File: src/rtl/countdown_timer_if.sv
// Control/status bundle of the countdown timer.
// The master drives the load value and controls; the slave returns count and status.
interface countdown_timer_if #(
  parameter int unsigned WIDTH      = 16,
  parameter int unsigned PRESCALE_W = 8
);
  logic [WIDTH-1:0]      in;
  logic                  load;
  logic                  dec;
  logic                  start;
  logic                  stop;
  logic                  auto_reload;
  logic [PRESCALE_W-1:0] prescale;
  logic [WIDTH-1:0]      out;
  logic                  zero;
  logic                  busy;
  logic                  done;
  logic                  tc_pulse;

  modport master (
    output in, load, dec, start, stop, auto_reload, prescale,
    input  out, zero, busy, done, tc_pulse
  );

  modport slave (
    input  in, load, dec, start, stop, auto_reload, prescale,
    output out, zero, busy, done, tc_pulse
  );
endinterface

File: src/rtl/countdown_timer.sv
// Loadable down-counter / prescaled countdown timer.
// It raises a one-cycle terminal-count strobe and can optionally reload the count automatically.
module countdown_timer #(
  parameter int unsigned WIDTH      = 16,
  parameter int unsigned PRESCALE_W = 8
) (
  input  logic              clock,
  input  logic              reset,
  countdown_timer_if.slave  bus
);

  typedef enum logic [1:0] {
    IDLE = 2'd0,
    RUN  = 2'd1,
    DONE = 2'd2
  } state_e;

  state_e                state_q, state_d;
  logic [WIDTH-1:0]      count_q, count_d;
  logic [WIDTH-1:0]      reload_q, reload_d;
  logic [PRESCALE_W-1:0] pre_cnt_q, pre_cnt_d;
  logic                  done_q, done_d;
  logic                  tc_pulse_q, tc_pulse_d;

  always_ff @(posedge clock) begin
    if (reset) begin
      state_q    <= IDLE;
      count_q    <= '0;
      reload_q   <= '0;
      pre_cnt_q  <= '0;
      done_q     <= 1'b0;
      tc_pulse_q <= 1'b0;
    end else begin
      state_q    <= state_d;
      count_q    <= count_d;
      reload_q   <= reload_d;
      pre_cnt_q  <= pre_cnt_d;
      done_q     <= done_d;
      tc_pulse_q <= tc_pulse_d;
    end
  end

  // Only the highest-priority asserted control acts; an ignored start/dec leaves a run ticking.
  always_comb begin
    state_d    = state_q;
    count_d    = count_q;
    reload_d   = reload_q;
    pre_cnt_d  = pre_cnt_q;
    done_d     = done_q;
    tc_pulse_d = 1'b0;

    if (bus.load) begin
      count_d   = bus.in;
      reload_d  = bus.in;
      pre_cnt_d = '0;
      done_d    = 1'b0;
      state_d   = IDLE;
    end else if (bus.stop) begin
      if (state_q == RUN) begin
        state_d   = IDLE;
        pre_cnt_d = '0;
      end
    end else if (bus.start && (state_q != RUN)) begin
      if (count_q != '0) begin
        state_d   = RUN;
        pre_cnt_d = '0;
        done_d    = 1'b0;
      end else if (reload_q != '0) begin
        count_d   = reload_q;
        state_d   = RUN;
        pre_cnt_d = '0;
        done_d    = 1'b0;
      end
    end else if (bus.dec && (state_q != RUN)) begin
      count_d = count_q - WIDTH'(1);
    end else if (state_q == RUN) begin
      if (pre_cnt_q == bus.prescale) begin
        pre_cnt_d = '0;
        if (count_q > WIDTH'(1)) begin
          count_d = count_q - WIDTH'(1);
        end else if (count_q == WIDTH'(1)) begin
          tc_pulse_d = 1'b1;
          done_d     = 1'b1;
          if (bus.auto_reload) begin
            count_d = reload_q;
          end else begin
            count_d = '0;
            state_d = DONE;
          end
        end else begin
          // A zero count can only be reached by reloading zero; end the run quietly.
          state_d = DONE;
        end
      end else begin
        pre_cnt_d = pre_cnt_q + PRESCALE_W'(1);
      end
    end
  end

  assign bus.out      = count_q;
  assign bus.zero     = (count_q == '0);
  assign bus.busy     = (state_q == RUN);
  assign bus.done     = done_q;
  assign bus.tc_pulse = tc_pulse_q;

endmodule

File: src/flat_wrapper.sv
// flat-port wrapper written by rule: the top's interface ports become plain ports
module countdown_timer_flat 
#(
  parameter int unsigned WIDTH      = 16,
  parameter int unsigned PRESCALE_W = 8
)
  (clock, reset, bus_in, bus_load, bus_dec, bus_start, bus_stop, bus_auto_reload, bus_prescale, bus_out, bus_zero, bus_busy, bus_done, bus_tc_pulse);
  countdown_timer_if #(.WIDTH(WIDTH), .PRESCALE_W(PRESCALE_W)) bus_i ();
  input  logic clock;
  input  logic reset;
  input wire logic [$bits(bus_i.in)-1:0] bus_in;
  input wire logic [$bits(bus_i.load)-1:0] bus_load;
  input wire logic [$bits(bus_i.dec)-1:0] bus_dec;
  input wire logic [$bits(bus_i.start)-1:0] bus_start;
  input wire logic [$bits(bus_i.stop)-1:0] bus_stop;
  input wire logic [$bits(bus_i.auto_reload)-1:0] bus_auto_reload;
  input wire logic [$bits(bus_i.prescale)-1:0] bus_prescale;
  output wire logic [$bits(bus_i.out)-1:0] bus_out;
  output wire logic [$bits(bus_i.zero)-1:0] bus_zero;
  output wire logic [$bits(bus_i.busy)-1:0] bus_busy;
  output wire logic [$bits(bus_i.done)-1:0] bus_done;
  output wire logic [$bits(bus_i.tc_pulse)-1:0] bus_tc_pulse;
  assign bus_i.in = bus_in;
  assign bus_i.load = bus_load;
  assign bus_i.dec = bus_dec;
  assign bus_i.start = bus_start;
  assign bus_i.stop = bus_stop;
  assign bus_i.auto_reload = bus_auto_reload;
  assign bus_i.prescale = bus_prescale;
  assign bus_out = bus_i.out;
  assign bus_zero = bus_i.zero;
  assign bus_busy = bus_i.busy;
  assign bus_done = bus_i.done;
  assign bus_tc_pulse = bus_i.tc_pulse;
  countdown_timer #(.WIDTH(WIDTH), .PRESCALE_W(PRESCALE_W)) u_core (.clock(clock), .reset(reset), .bus(bus_i));
endmodule
File: config.mk
export PLATFORM = asap7
export DESIGN_NAME = countdown_timer_flat
export DESIGN_NICKNAME = d
export VERILOG_FILES = /design/src/rtl/countdown_timer_if.sv /design/src/rtl/countdown_timer.sv /design/src/flat_wrapper.sv
export SDC_FILE = /design/constraint.sdc
export NUM_CORES = 1
export LEC_CHECK = 0
export BUFFER_PORTS_ARGS = -buffer_cell BUFx2_ASAP7_75t_R
export CORE_MARGIN = 1
export CORE_UTILIZATION = 57
export CORNER = WC
export CTS_CLUSTER_SIZE = 14
export DETAILED_ROUTE_END_ITERATION = 12
export PLACE_DENSITY = 0.81
export SLEW_MARGIN = 15
export SYNTH_ARGS = -nofsm -noshare
export SYNTH_HDL_FRONTEND = slang
export SYNTH_SLANG_ARGS = --single-unit
File: constraint.sdc
# times in ps, capacitances in fF
create_clock -name clock -period 1470 [get_ports clock]
set_input_delay 220.5 -clock clock [delete_from_list [all_inputs] [get_ports clock]]
set_output_delay 220.5 -clock clock [all_outputs]
set_load 5 [all_outputs]
# After elaboration in Yosys (flattened, before gate mapping)
# Cells that the tools add are included.
[op_classes]
bitwise_logic = 3
n_eq_ne = 15
order_cmp = 1
add_sub_neg = 2
mux = 39
reduce_logical = 18
[op_table]
columns = ["operator", "count"]
rows = [
  ["two-way mux 16 bit", 11],
  ["two-way mux 8 bit", 8],
  ["nonzero test 16 bit", 2],
  ["two-way mux 2 bit", 11],
  ["== test 16 x 1 -> 1 bit (second input constant)", 1],
  ["> comparator 16 x 1 -> 1 bit (second input constant)", 1],
  ["zero test 16 bit", 1],
  ["subtractor 16 x 1 -> 16 bit (second input constant)", 1],
  ["AND reduction 7 bit", 2],
  ["two-way mux 1 bit", 9],
  ["!= test 3 bit (second input constant)", 3],
  ["adder 8 x 1 -> 8 bit (second input constant)", 1],
  ["== test 8 bit", 1],
  ["!= test 2 x 1 -> 1 bit (second input constant)", 4],
  ["nonzero test 4 bit", 2],
  ["OR reduction 8 bit", 1],
  ["!= test 3 x 2 -> 1 bit (second input constant)", 2],
  ["AND reduction 6 bit", 1],
  ["nonzero test 2 bit", 3],
  ["nonzero test 5 bit", 1],
  ["!= test 4 x 3 -> 1 bit (second input constant)", 1],
  ["!= test 4 bit (second input constant)", 1],
  ["AND reduction 4 bit", 1],
  ["NOT 1 bit", 3],
  ["5 further kinds", 6],
]
[word_totals]
input_bits = 31
register_bits = 44

# Depth between registers and ports, before layout
# Gate-level depths: netlist (run 1).
[logic_depth]
ltp_word = 9
ltp_mapped = 9

# Worst setup path after synthesis (run 1)
# No wires, ideal clock.
[synth_path]
path_kind = "input -> register"
startpoint = "input port bus_prescale[4]"
endpoint = "register u_core.count_q[10] (netlist: u_core.bus.out[10])"
path_stages = 8
path_buffers = 2
setup_ps = 26.8
arrival_ps = 568.5
path_slack_ps = 874.7
required_ps = 1443.2
path_cell_list = "XNOR2x2 -> OR4x2 -> OA31x2 -> AOI211x1 -> BUFx6f -> OR3x1 -> OA211x2 -> BUFx6f"
[synth_via]
elab_chain_cells = 3
[synth_lines]
columns = ["item", "line", "source"]
rows = [
  ["start, declared", "flat_wrapper.sv:17", "input wire logic [$bits(bus_i.prescale)-1:0] bus_prescale;"],
  ["== test 8 bit", "countdown_timer.sv:77", "if (pre_cnt_q == bus.prescale) begin"],
  ["nonzero test 4 bit (no source line)", "n/a", ""],
  ["AND reduction 6 bit (no source line)", "n/a", ""],
  ["end signal, assigned", "countdown_timer.sv:35", "count_q <= count_d;"],
  ["end, declared", "countdown_timer.sv:19", "logic [WIDTH-1:0] count_q, count_d;"],
]
# Every way passes these cells.
# A chain may end at the register's enable or synchronous reset.

# Final worst setup path (run 1)
[layout_path]
startpoint = "register u_core.count_q[4] (netlist: u_core.bus.out[4])"
endpoint = "output port bus_zero"
[layout_via]
elab_chain_cells = 1
[layout_lines]
columns = ["item", "line", "source"]
rows = [
  ["zero test 16 bit", "countdown_timer.sv:101", "assign bus.zero = (count_q == '0);"],
  ["end, declared", "flat_wrapper.sv:19", "output wire logic [$bits(bus_i.zero)-1:0] bus_zero;"],
]
# Every way passes these cells.

==> run_results.csv, run 1 <==
group,metric,value,unit
outcome,result_of_the_run,"complete, no violations",
die,fp.dieH,10.94,um
layout,fill_cells,431,
worst_setup_path,timing.critical_path.to_type,"output pin",
synthesis,synth-warning-count,1,
sta,post-route-min-period,660.7,ps
placement,place_hpwl,654.7,um
sta,final_max_slew_viol_count,0,
worst_setup_path,timing.critical_path.max_delay_family,"simple AND/OR/NAND/NOR gates",
cts,root_buffer,"BUFx2_ASAP7_75t_R",
synthesis,syn_area,45.61,sq um
synthesis,synth-main-ff-cell,"DFFHQNx1_ASAP7_75t_R",
routing,antenna_left,0,
grt,grt_first_pass_wirelength,1381,um
die,num_rows,32,
worst_setup_path,slowest_delay,134,ps
hold_path,worst_hold_class,"flop to flop",
synthesis,cell_variety_after_synth,35,
routing,routed_wl,871,um
synthesis,synth_top_area_share,28.13,%
sta,worst-slew-pin-transition,251.4,ps
synthesis,synth_top_cells_by_count,"DFFHQNx1_ASAP7_75t_R, INVx1_ASAP7_75t_R, BUFx2_ASAP7_75t_R",
synthesis,post_synthesis_compound_gate_area_fraction,25.96,%
cts,number_of_buffers_added_for_setup_after_cts,0,
synthesis,avgSynthCellArea,0.1249,sq um
synthesis,synth_fp_nets,396,
pwr,power_per_cell_area,1549,mW/mm^2
synthesis,part_of_the_yosys_area_used_for_sequential_elements,28.13,%
routing,viasPerCell,7.408,
worst_setup_path,cp_max_fo,7,
worst_setup_path,critical_path.slowest_cell,"DFFHQNx1_ASAP7_75t_R",
grt,grt.overflow.total,0,
sta,finalClockSkew,12.71,ps
cts,cts_hold_repair.buffers,0,
die,fp.dieArea,119.8,sq um
sta,grt_setup_unrepaired,"false",
sta,worst_slew_margin_rel,21.44,%
grt,gr-usage-all-layers,8.777,%
synthesis,synth_comb_area_leader,"compound AO/OA/AOI/OAI gates",
synthesis,async_flop_share,0,%
routing,initialDrtViolationCount,85,
worst_setup_path,cp.arrival,440,ps
grt,via_count_of_the_first_global_routing_pass,2995,
routing,detailroute.via_count,3252,
placement,globalplace.congestion,0.5571,
worst_setup_path,cell_breakdown_of_the_critical_path,"AND4x2 > AND5x2 > BUFx2",
pwr,vdd_drop_max,0.4590,mV
sta,sum_neg_setup_slack,0,ps
worst_setup_path,worst-path-buf-inv,1,
routing,wl_per_cell,1.984,um
synthesis,yosys_register_bits,44,
sta,hold_violations,0,
cts,clkLatencyLatePin,89,ps
synthesis,area_fraction_in_and_or_nand_and_nor_cells_after_synthesis,24.71,%
worst_setup_path,cp.required,1250,ps
placement,port-buffer-count,50,
cts,cts_sinks,44,
sta,finalSetupViolCount,0,
grt,grt_start_max_net_pins,38,
pwr,power_leakage,540.9,nW
cts,ctsHtreeMaxLevel,2,
cts,clk_transition_reported_paths,74,ps
synthesis,xor_xnor_fraction_of_synth_area,7.033,%
routing,number_of_drc_violations_after_detailed_routing,0,
worst_setup_path,critPathKind,"flop to output pin",
routing,dr.pass1.iters,4,
synthesis,synth-adder-area-share,0,%
layout,final_net_count,405,
sta,whs,99.09,ps
die,initial_cell_density_of_the_core,59.24,%
die,die_x,10.94,um
cts,post_cts_resize_count,0,
synthesis,post_synthesis_cell_count,365,
cts,numCtsBuffers,5,
synthesis,yosysTopAreaCell,"DFFHQNx1_ASAP7_75t_R",
layout,antenna-diode-count,0,
sta,post_route_fraction_of_the_period_consumed_by_the_critical_path,44.94,%
sta,fmaxAchievable,1514,MHz
layout,area_growth,4.540,%
cts,cts_tree,"done",
synthesis,netlist_top_cells_area,"DFFHQNx1_ASAP7_75t_R, OA211x2_ASAP7_75t_R, XNOR2x2_ASAP7_75t_R",
cts,clk_path_buf_depth,2,
synthesis,synth_most_common_cell,"DFFHQNx1_ASAP7_75t_R",
die,design.portCount,51,
worst_setup_path,cp-start-kind,"flop",
flow_run,max-cap-violations,0,
die,core_region_area,76.98,sq um
layout,drive_above_1_share,46.40,%
## sequential cells by signal, summed over array words and instances, names as in the netlist
register / flops
u_core.reload_q: 16
u_core.bus.out: 16
u_core.bus.done: 1
u_core.bus.tc_pulse: 1
u_core.pre_cnt_q: 8
u_core.state_q: 2
## final timing paths
check | depth (start not counted) | start | slack (ps) | end
worst max-delay path | 3 | u_core.bus.out[4] | 809 | bus_zero
worst min register to register | 2 | u_core.bus.done | 99 | u_core.bus.done
worst max register to register | 6 | u_core.bus.out[10] | 876 | u_core.bus.out[7]
worst min-delay path | 2 | u_core.bus.done | 99 | u_core.bus.done
## report_power, final
group	switching, mW	internal [mW]	total [mW]
Combinational	0.0107	0.0114	0.0225
Sequential	0.00241	0.0297	0.0323
Clock	0.0103	0.00879	0.0191
Total	0.0235	0.0499	0.0739
## cell type report
class                   instances  area (sq um)  share of cell area [%]
flip-flops and latches         44         12.83                   26.91
clock buffers                   6        0.8019                   1.682
well taps                      64         1.866                   3.914
inverters                      44         1.954                   4.098
clock inverters                 2        0.1895                  0.3976
multi-input cells             228         26.32                   55.20
repair buffers                 51         3.718                   7.798
## cells in the final DEF (no fill, tap or decap), types with 9 or more instances in the layout
cell type,instances
NAND2x1_ASAP7_75t_R,19
OR3x1_ASAP7_75t_R,16
AND2x2_ASAP7_75t_R,16
OA211x2_ASAP7_75t_R,30
AO222x2_ASAP7_75t_R,9
NOR2x1_ASAP7_75t_R,11
AND4x1_ASAP7_75t_R,11
DFFHQNx1_ASAP7_75t_R,44
XNOR2x2_ASAP7_75t_R,20
OA21x2_ASAP7_75t_R,12
INVx1_ASAP7_75t_R,42
AND3x1_ASAP7_75t_R,16
BUFx2_ASAP7_75t_R,56
## through the flow
step	power, mW	setup slack [ps]	cells	area [sq um]	util, %
after global placement	0.05547	769.3	431	46.69	60.64
after global routing	0.07580	793.5	439	47.68	61.93
after CTS	0.07380	813.6	439	47.68	61.93
final	0.07387	809.3	439	47.68	61.93
after detailed placement	0.05570	761.4	431	46.69	60.64
after floorplan	0.05449	874.7	365	45.61	-
## worst reg2reg max path: stages, from the launching register on
cell and delay (ps):
DFFHQNx1_ASAP7_75t_R 124, AND4x1_ASAP7_75t_R 95, AND5x1_ASAP7_75t_R 91, OAI21x1_ASAP7_75t_R 33, AOI211x1_ASAP7_75t_R 121, AND3x1_ASAP7_75t_R 75, OA31x2_ASAP7_75t_R 41
## per-layer routing
metal,wire length (um),up-vias,GRT usage (%)
M1,-,1292,-
M2,317,1690,19.84
M3,420,232,17.18
M4,97,38,2.758
M5,36,0,2.968
M6,0,0,0
M7,0,-,0
## kinds of logic (layout without fill, tap and decap cells)
family,Yosys count,count (layout)
AO/OA/AOI/OAI,91,91
XOR/XNOR,20,20
buffers and inverters,93,103
flip-flops,44,44
AND/OR/NAND/NOR,117,117
Power figures use the tool's default switching activity.
==> run 2, diff against run 1 <==
Settings changed: CORE_UTILIZATION 57 to 53, PLACE_DENSITY 0.81 to 0.79.
Clock period 1470 ps to 533 ps, I/O delays scaled along.
==> run_results.csv, run 2 (synthesis results as in run 1) <==
group,metric,value,unit
sta,hold_violations,0,
layout,final_net_count,421,
routing,viasPerCell,7.366,
pwr,swShare,32.81,%
placement,placed_cells,451,
sta,finalSetupViolCount,0,
cts,cts_tree,"done",
cts,root_buffer,"BUFx2_ASAP7_75t_R",
worst_setup_path,cp-start-kind,"flop",
die,die_x,11.28,um
pwr,power_leakage,551.1,nW
grt,gr-usage-all-layers,8.801,%
layout,area_growth,6.682,%
die,design.portCount,51,
pwr,power_per_cell_area,3949,mW/mm^2
routing,m3_wire_length,417,um
sta,worst-slew-pin-transition,200.8,ps
worst_setup_path,critPathKind,"flop to flop",
placement,globalplace.congestion,0.5241,
routing,number_of_drc_violations_after_detailed_routing,0,
routing,wl_per_cell,1.950,um
routing,dr.pass1.iters,4,
pwr,finalPower,192.2,uW
routing,route.layer.m2.wl,338,um
die,fp.dieH,11.28,um
cts,cts_sinks,44,
routing,detailroute.via_count,3381,
layout,fill_cells,470,
pwr,vdd_drop_max,1.387,mV
pwr,power.switching,63.05,uW
layout,layout.cells.non_filler,459,
sta,sum_neg_setup_slack,0,ps
layout,drive_above_1_share,48.59,%
routing,routed_wl,895,um
cts,number_of_buffers_added_for_setup_after_cts,0,
placement,dpl-instance-area,47.98,sq um
cts,clk_transition_reported_paths,65,ps
sta,post-route-min-period,506.8,ps
sta,final_max_slew_viol_count,0,
outcome,result_of_the_run,"complete, no violations",
grt,via_count_of_the_first_global_routing_pass,3072,
layout,mostFrequentLayoutCell,"BUFx2_ASAP7_75t_R",
worst_setup_path,cp_max_fo,11,
worst_setup_path,cp.required,618,ps
placement,port-buffer-count,50,
layout,final_area,48.65,sq um
routing,wl_m4,107,um
die,core_region_area,84.77,sq um
pwr,internal_power,128.6,uW
routing,initialDrtViolationCount,84,
worst_setup_path,cp.arrival,592,ps
layout,multiInputGateArea,26.32,sq um
sta,worst_slew_margin_rel,37.26,%
layout,mostFrequentLayoutCells,"BUFx2_ASAP7_75t_R, DFFHQNx1_ASAP7_75t_R, INVx1_ASAP7_75t_R, OA211x2_ASAP7_75t_R, XNOR2x2_ASAP7_75t_R",
grt,grt_first_pass_wirelength,1410,um
flow_run,max-cap-violations,0,
cts,cts_hold_repair.buffers,0,
pwr,power_frac_seq,45.2,%
cts,ctsHtreeMaxLevel,2,
grt,grt_start_max_net_pins,35,
placement,place_hpwl,681.7,um
layout,sequential_cell_area,12.83,sq um
grt,grt.overflow.total,0,
cts,post_cts_resize_count,0,
die,initial_cell_density_of_the_core,53.80,%
sta,post_route_fraction_of_the_period_consumed_by_the_critical_path,95.09,%
sta,fmaxAchievable,1973,MHz
pwr,comb_power_share,34.4,%
sta,finalClockSkew,8.855,ps
hold_path,worst_hold_class,"primary input to flop",
cts,clkLatencyLatePin,86,ps
cts,numCtsBuffers,5,
routing,antenna_left,0,
die,fp.dieArea,127.1,sq um
worst_setup_path,timing.critical_path.to_type,"flop",
cts,clk_path_buf_depth,2,
layout,antenna-diode-count,0,
die,num_rows,34,
sta,grt_setup_unrepaired,"false",
pwr,power_frac_clock,20.5,%
==> run 2: final cells by class <==
cell class | instances | area share [%]
clock buffers | 7 | 1.229
clock inverters | 1 | 0.1498
inverters | 44 | 4.016
multi-input cells | 228 | 54.09
flip-flops and latches | 44 | 26.37
well taps | 68 | 4.076
repair buffers | 67 | 10.07
==> run 2: worst paths after layout <==
kind / start / endpoint / slack [ps] / cells after the start
setup / recovery: u_core.bus.out[10] / u_core.bus.out[2] / 26 / 6
hold / removal: bus_in[11] / u_core.reload_q[11] / 22 / 2
setup reg to reg: u_core.bus.out[10] / u_core.bus.out[2] / 26 / 6
hold reg to reg: u_core.bus.done / u_core.bus.done / 101 / 2
==> run 2: power by group through the flow <==
stage	Clock (mW)	Combinational [mW]	Sequential (mW)
final	0.0394	0.0660	0.0868
after global routing	0.0422	0.0685	0.0872
after CTS	0.0396	0.0658	0.0867
after detailed placement	0	0.0656	0.0897
after global placement	0	0.0654	0.0897
after floorplan	0	0.0598	0.0897
==> run 2: critical path, cell delays in order (launching register included) <==
cell	delay (ps)
DFFHQNx1_ASAP7_75t_R	95
AND4x1_ASAP7_75t_R	85
AND4x1_ASAP7_75t_R	83
NAND3x1_ASAP7_75t_R	34
AND3x1_ASAP7_75t_R	72
AO222x2_ASAP7_75t_R	83
OA211x2_ASAP7_75t_R	50
==> run 2: metrics by stage <==
| stage | util (%) | setup WS (ps) | hold WS (ps) |
|---|---|---|---|
| 6_report | 57.40 | 26.16 | 21.97 |
| 5_1_grt | 57.40 | 16.89 | 15.00 |
| 4_1_cts | 57.40 | 28.31 | 22.03 |
| 3_5_place_dp | 56.60 | 37.73 | 101.7 |
| 3_3_place_gp | 56.60 | 41.94 | 101.7 |
| 2_1_floorplan | - | 0.1745 | 93.97 |
==> run 2: layer usage <==
metal  GRT usage, %  vias up  share of wire, %
M1                -     1324                 -
M3            16.83      250                47
M6                0        0                 0
M2            21.08     1771                38
M4            2.357       36                12
M5            2.714        0               3.5
M7                0        -                 0
==> run 3, diff against run 2 <==
Settings changed: CORE_UTILIZATION 53 to 57, MAX_ROUTING_LAYER set to M5, PLACE_DENSITY 0.79 to 0.81.
Clock period 533 ps to 470 ps, I/O delays scaled along.
==> run_results.csv, run 3 (synthesis results as in run 1) <==
group,metric,value,unit
outcome,result_of_the_run,"complete, but fails checks",
outcome,violated_checks,"negative setup slack",
layout,fin_util,66.78,%
worst_setup_path,r2r-start,"u_core.bus.out[2]",
pwr,power.switching,72.83,uW
sta,grt_setup_unrepaired,"true",
sta,worst-slew-pin-transition,139.0,ps
pwr,internal_power,152.6,uW
layout,area_growth,12.72,%
sta,finalSetupViolCount,6,
routing,routed_wl,955,um
routing,wl_m4,94,um
cts,numCtsBuffers,5,
worst_setup_path,critical_path.slowest_cell,"DFFHQNx1_ASAP7_75t_R",
die,initial_cell_density_of_the_core,59.24,%
worst_setup_path,cp_max_fo,7,
routing,initialDrtViolationCount,104,
layout,final_net_count,452,
cts,clk_transition_reported_paths,63,ps
routing,antenna_left,0,
pwr,power_frac_clock,20.7,%
routing,number_of_drc_violations_after_detailed_routing,0,
cts,ctsHtreeMaxLevel,2,
sta,worst_slew_margin_rel,56.57,%
layout,drive_above_1_share,53.79,%
routing,m3_wire_length,480,um
cts,cts_hold_repair.buffers,0,
grt,gr-usage-all-layers,12.54,%
routing,detailroute.via_count,3550,
worst_setup_path,cp.required,553,ps
sta,final_max_slew_viol_count,0,
cts,clkLatencyLatePin,85,ps
die,die_x,10.94,um
die,fp.dieH,10.94,um
sta,whs,16.40,ps
die,num_rows,32,
worst_setup_path,critPathKind,"flop to flop",
sta,sum_neg_setup_slack,-12.36,ps
sta,post-route-min-period,473.7,ps
placement,dpl-instance-area,50.17,sq um
layout,mostFrequentLayoutCell,"BUFx2_ASAP7_75t_R",
routing,top_layer,"M5",
grt,via_count_of_the_first_global_routing_pass,3301,
sta,finalClockSkew,10.16,ps
pwr,vdd_drop_max,1.570,mV
grt,grt_first_pass_wirelength,1525,um
placement,pre_cts_ws,9.261,ps
worst_setup_path,slowest_delay,107,ps
grt,grt.overflow.total,0,
hold_path,min_from,"bus_in[11]",
routing,dr.pass1.iters,4,
hold_path,worst_hold_class,"primary input to flop",
pwr,power_frac_seq,43.2,%
placement,port-buffer-count,50,
worst_setup_path,cell_breakdown_of_the_critical_path,"AND4x2 > AND5x2 > OA31x2 > AOI211x1 > BUFx3 > OR3x1 > OA211x2",
worst_setup_path,timing.critical_path.to_type,"flop",
cts,root_buffer,"BUFx2_ASAP7_75t_R",
routing,route.layer.m2.wl,347,um
sta,hold_violations,0,
sta,fmaxAchievable,2111,MHz
sta,post_route_fraction_of_the_period_consumed_by_the_critical_path,100.8,%
pwr,comb_power_share,36.1,%
grt,grt_start_max_net_pins,35,
layout,final_area,51.41,sq um
die,fp.dieArea,119.8,sq um
routing,viasPerCell,7.305,
worst_setup_path,cp.arrival,557,ps
layout,fill_cells,412,
die,design.portCount,51,
pwr,power_per_cell_area,4396,mW/mm^2
cts,clk_path_buf_depth,2,
placement,place_hpwl,735.5,um
die,core_region_area,76.98,sq um
pwr,power_leakage,604.4,nW
worst_setup_path,timing.critical_path.from,"u_core.bus.out[2]",
routing,wl_per_cell,1.965,um
layout,antenna-diode-count,0,
placement,globalplace.congestion,0.6097,
layout,mostFrequentLayoutCells,"BUFx2_ASAP7_75t_R, DFFHQNx1_ASAP7_75t_R, INVx1_ASAP7_75t_R, OA211x2_ASAP7_75t_R, XNOR2x2_ASAP7_75t_R",
worst_setup_path,cp-start-kind,"flop",
flow_run,max-cap-violations,0,
cts,cts_tree,"done",
pwr,swShare,32.23,%
sta,post-route-worst-setup-slack,-3.742,ps
layout,sequential_cell_area,12.83,sq um
cts,cts_sinks,44,
layout,multiInputGateArea,26.67,sq um
==> run 3: changes by cell type in the layout (fill, tap and decap cells not counted), sizes merged <==
| cell | change |
|---|---|
| BUF | +31 |
==> run 3: worst paths after layout <==
check | endpoint | depth (start not counted) | slack (ps)
setup / recovery | u_core.bus.out[0] | 7 | -4
hold / removal | u_core.reload_q[11] | 2 | 16
setup reg to reg | u_core.bus.out[0] | 7 | -4
hold reg to reg | u_core.bus.done | 2 | 100
==> run 3: layout make-up <==
cell class,count,share of cell area (%)
multi-input combinational,228,51.87
clock inverter,1,0.1418
clock buffer,7,1.248
timing repair buffer,98,14.35
inverter,44,3.800
tap,64,3.630
sequential,44,24.96
==> run 3: layer usage <==
layer	up-vias	global-route usage, %
M4	37	1.961
M1	1386	-
M3	248	20.13
M2	1879	21.76
M6	0	-
M5	0	2.692
M7	-	-
==> run 3: stage by stage <==
| step | instances | total power, mW |
|---|---|---|
| floorplan | 365 | 0.1704 |
| global placement | 473 | 0.1802 |
| detailed placement | 473 | 0.1808 |
| CTS | 482 | 0.2246 |
| global route | 486 | 0.2316 |
| finish | 486 | 0.2260 |
==> run 3: power groups by stage <==
stage | logic (mW) | registers, mW | clock network (mW)
global placement | 0.0791 | 0.101 | 0
global route | 0.0845 | 0.0981 | 0.0491
floorplan | 0.0688 | 0.102 | 0
detailed placement | 0.0798 | 0.101 | 0
finish | 0.0817 | 0.0976 | 0.0467
CTS | 0.0804 | 0.0975 | 0.0467
==> run 3: repair_timing <==
action,4_1_cts,5_1_grt
setup buffers,1,4
gates resized for setup,2,4
pin swaps,0,4
setup endpoints to repair,7,21
==> run 3: worst max-delay path, delay by kind of cell, from the launching register on <==
family	cells	cell delay [ps]
AOI/OAI and AO/OA	3	135
and+or+nand+nor	3	173
buffers and inverters	1	55
DFF	1	107
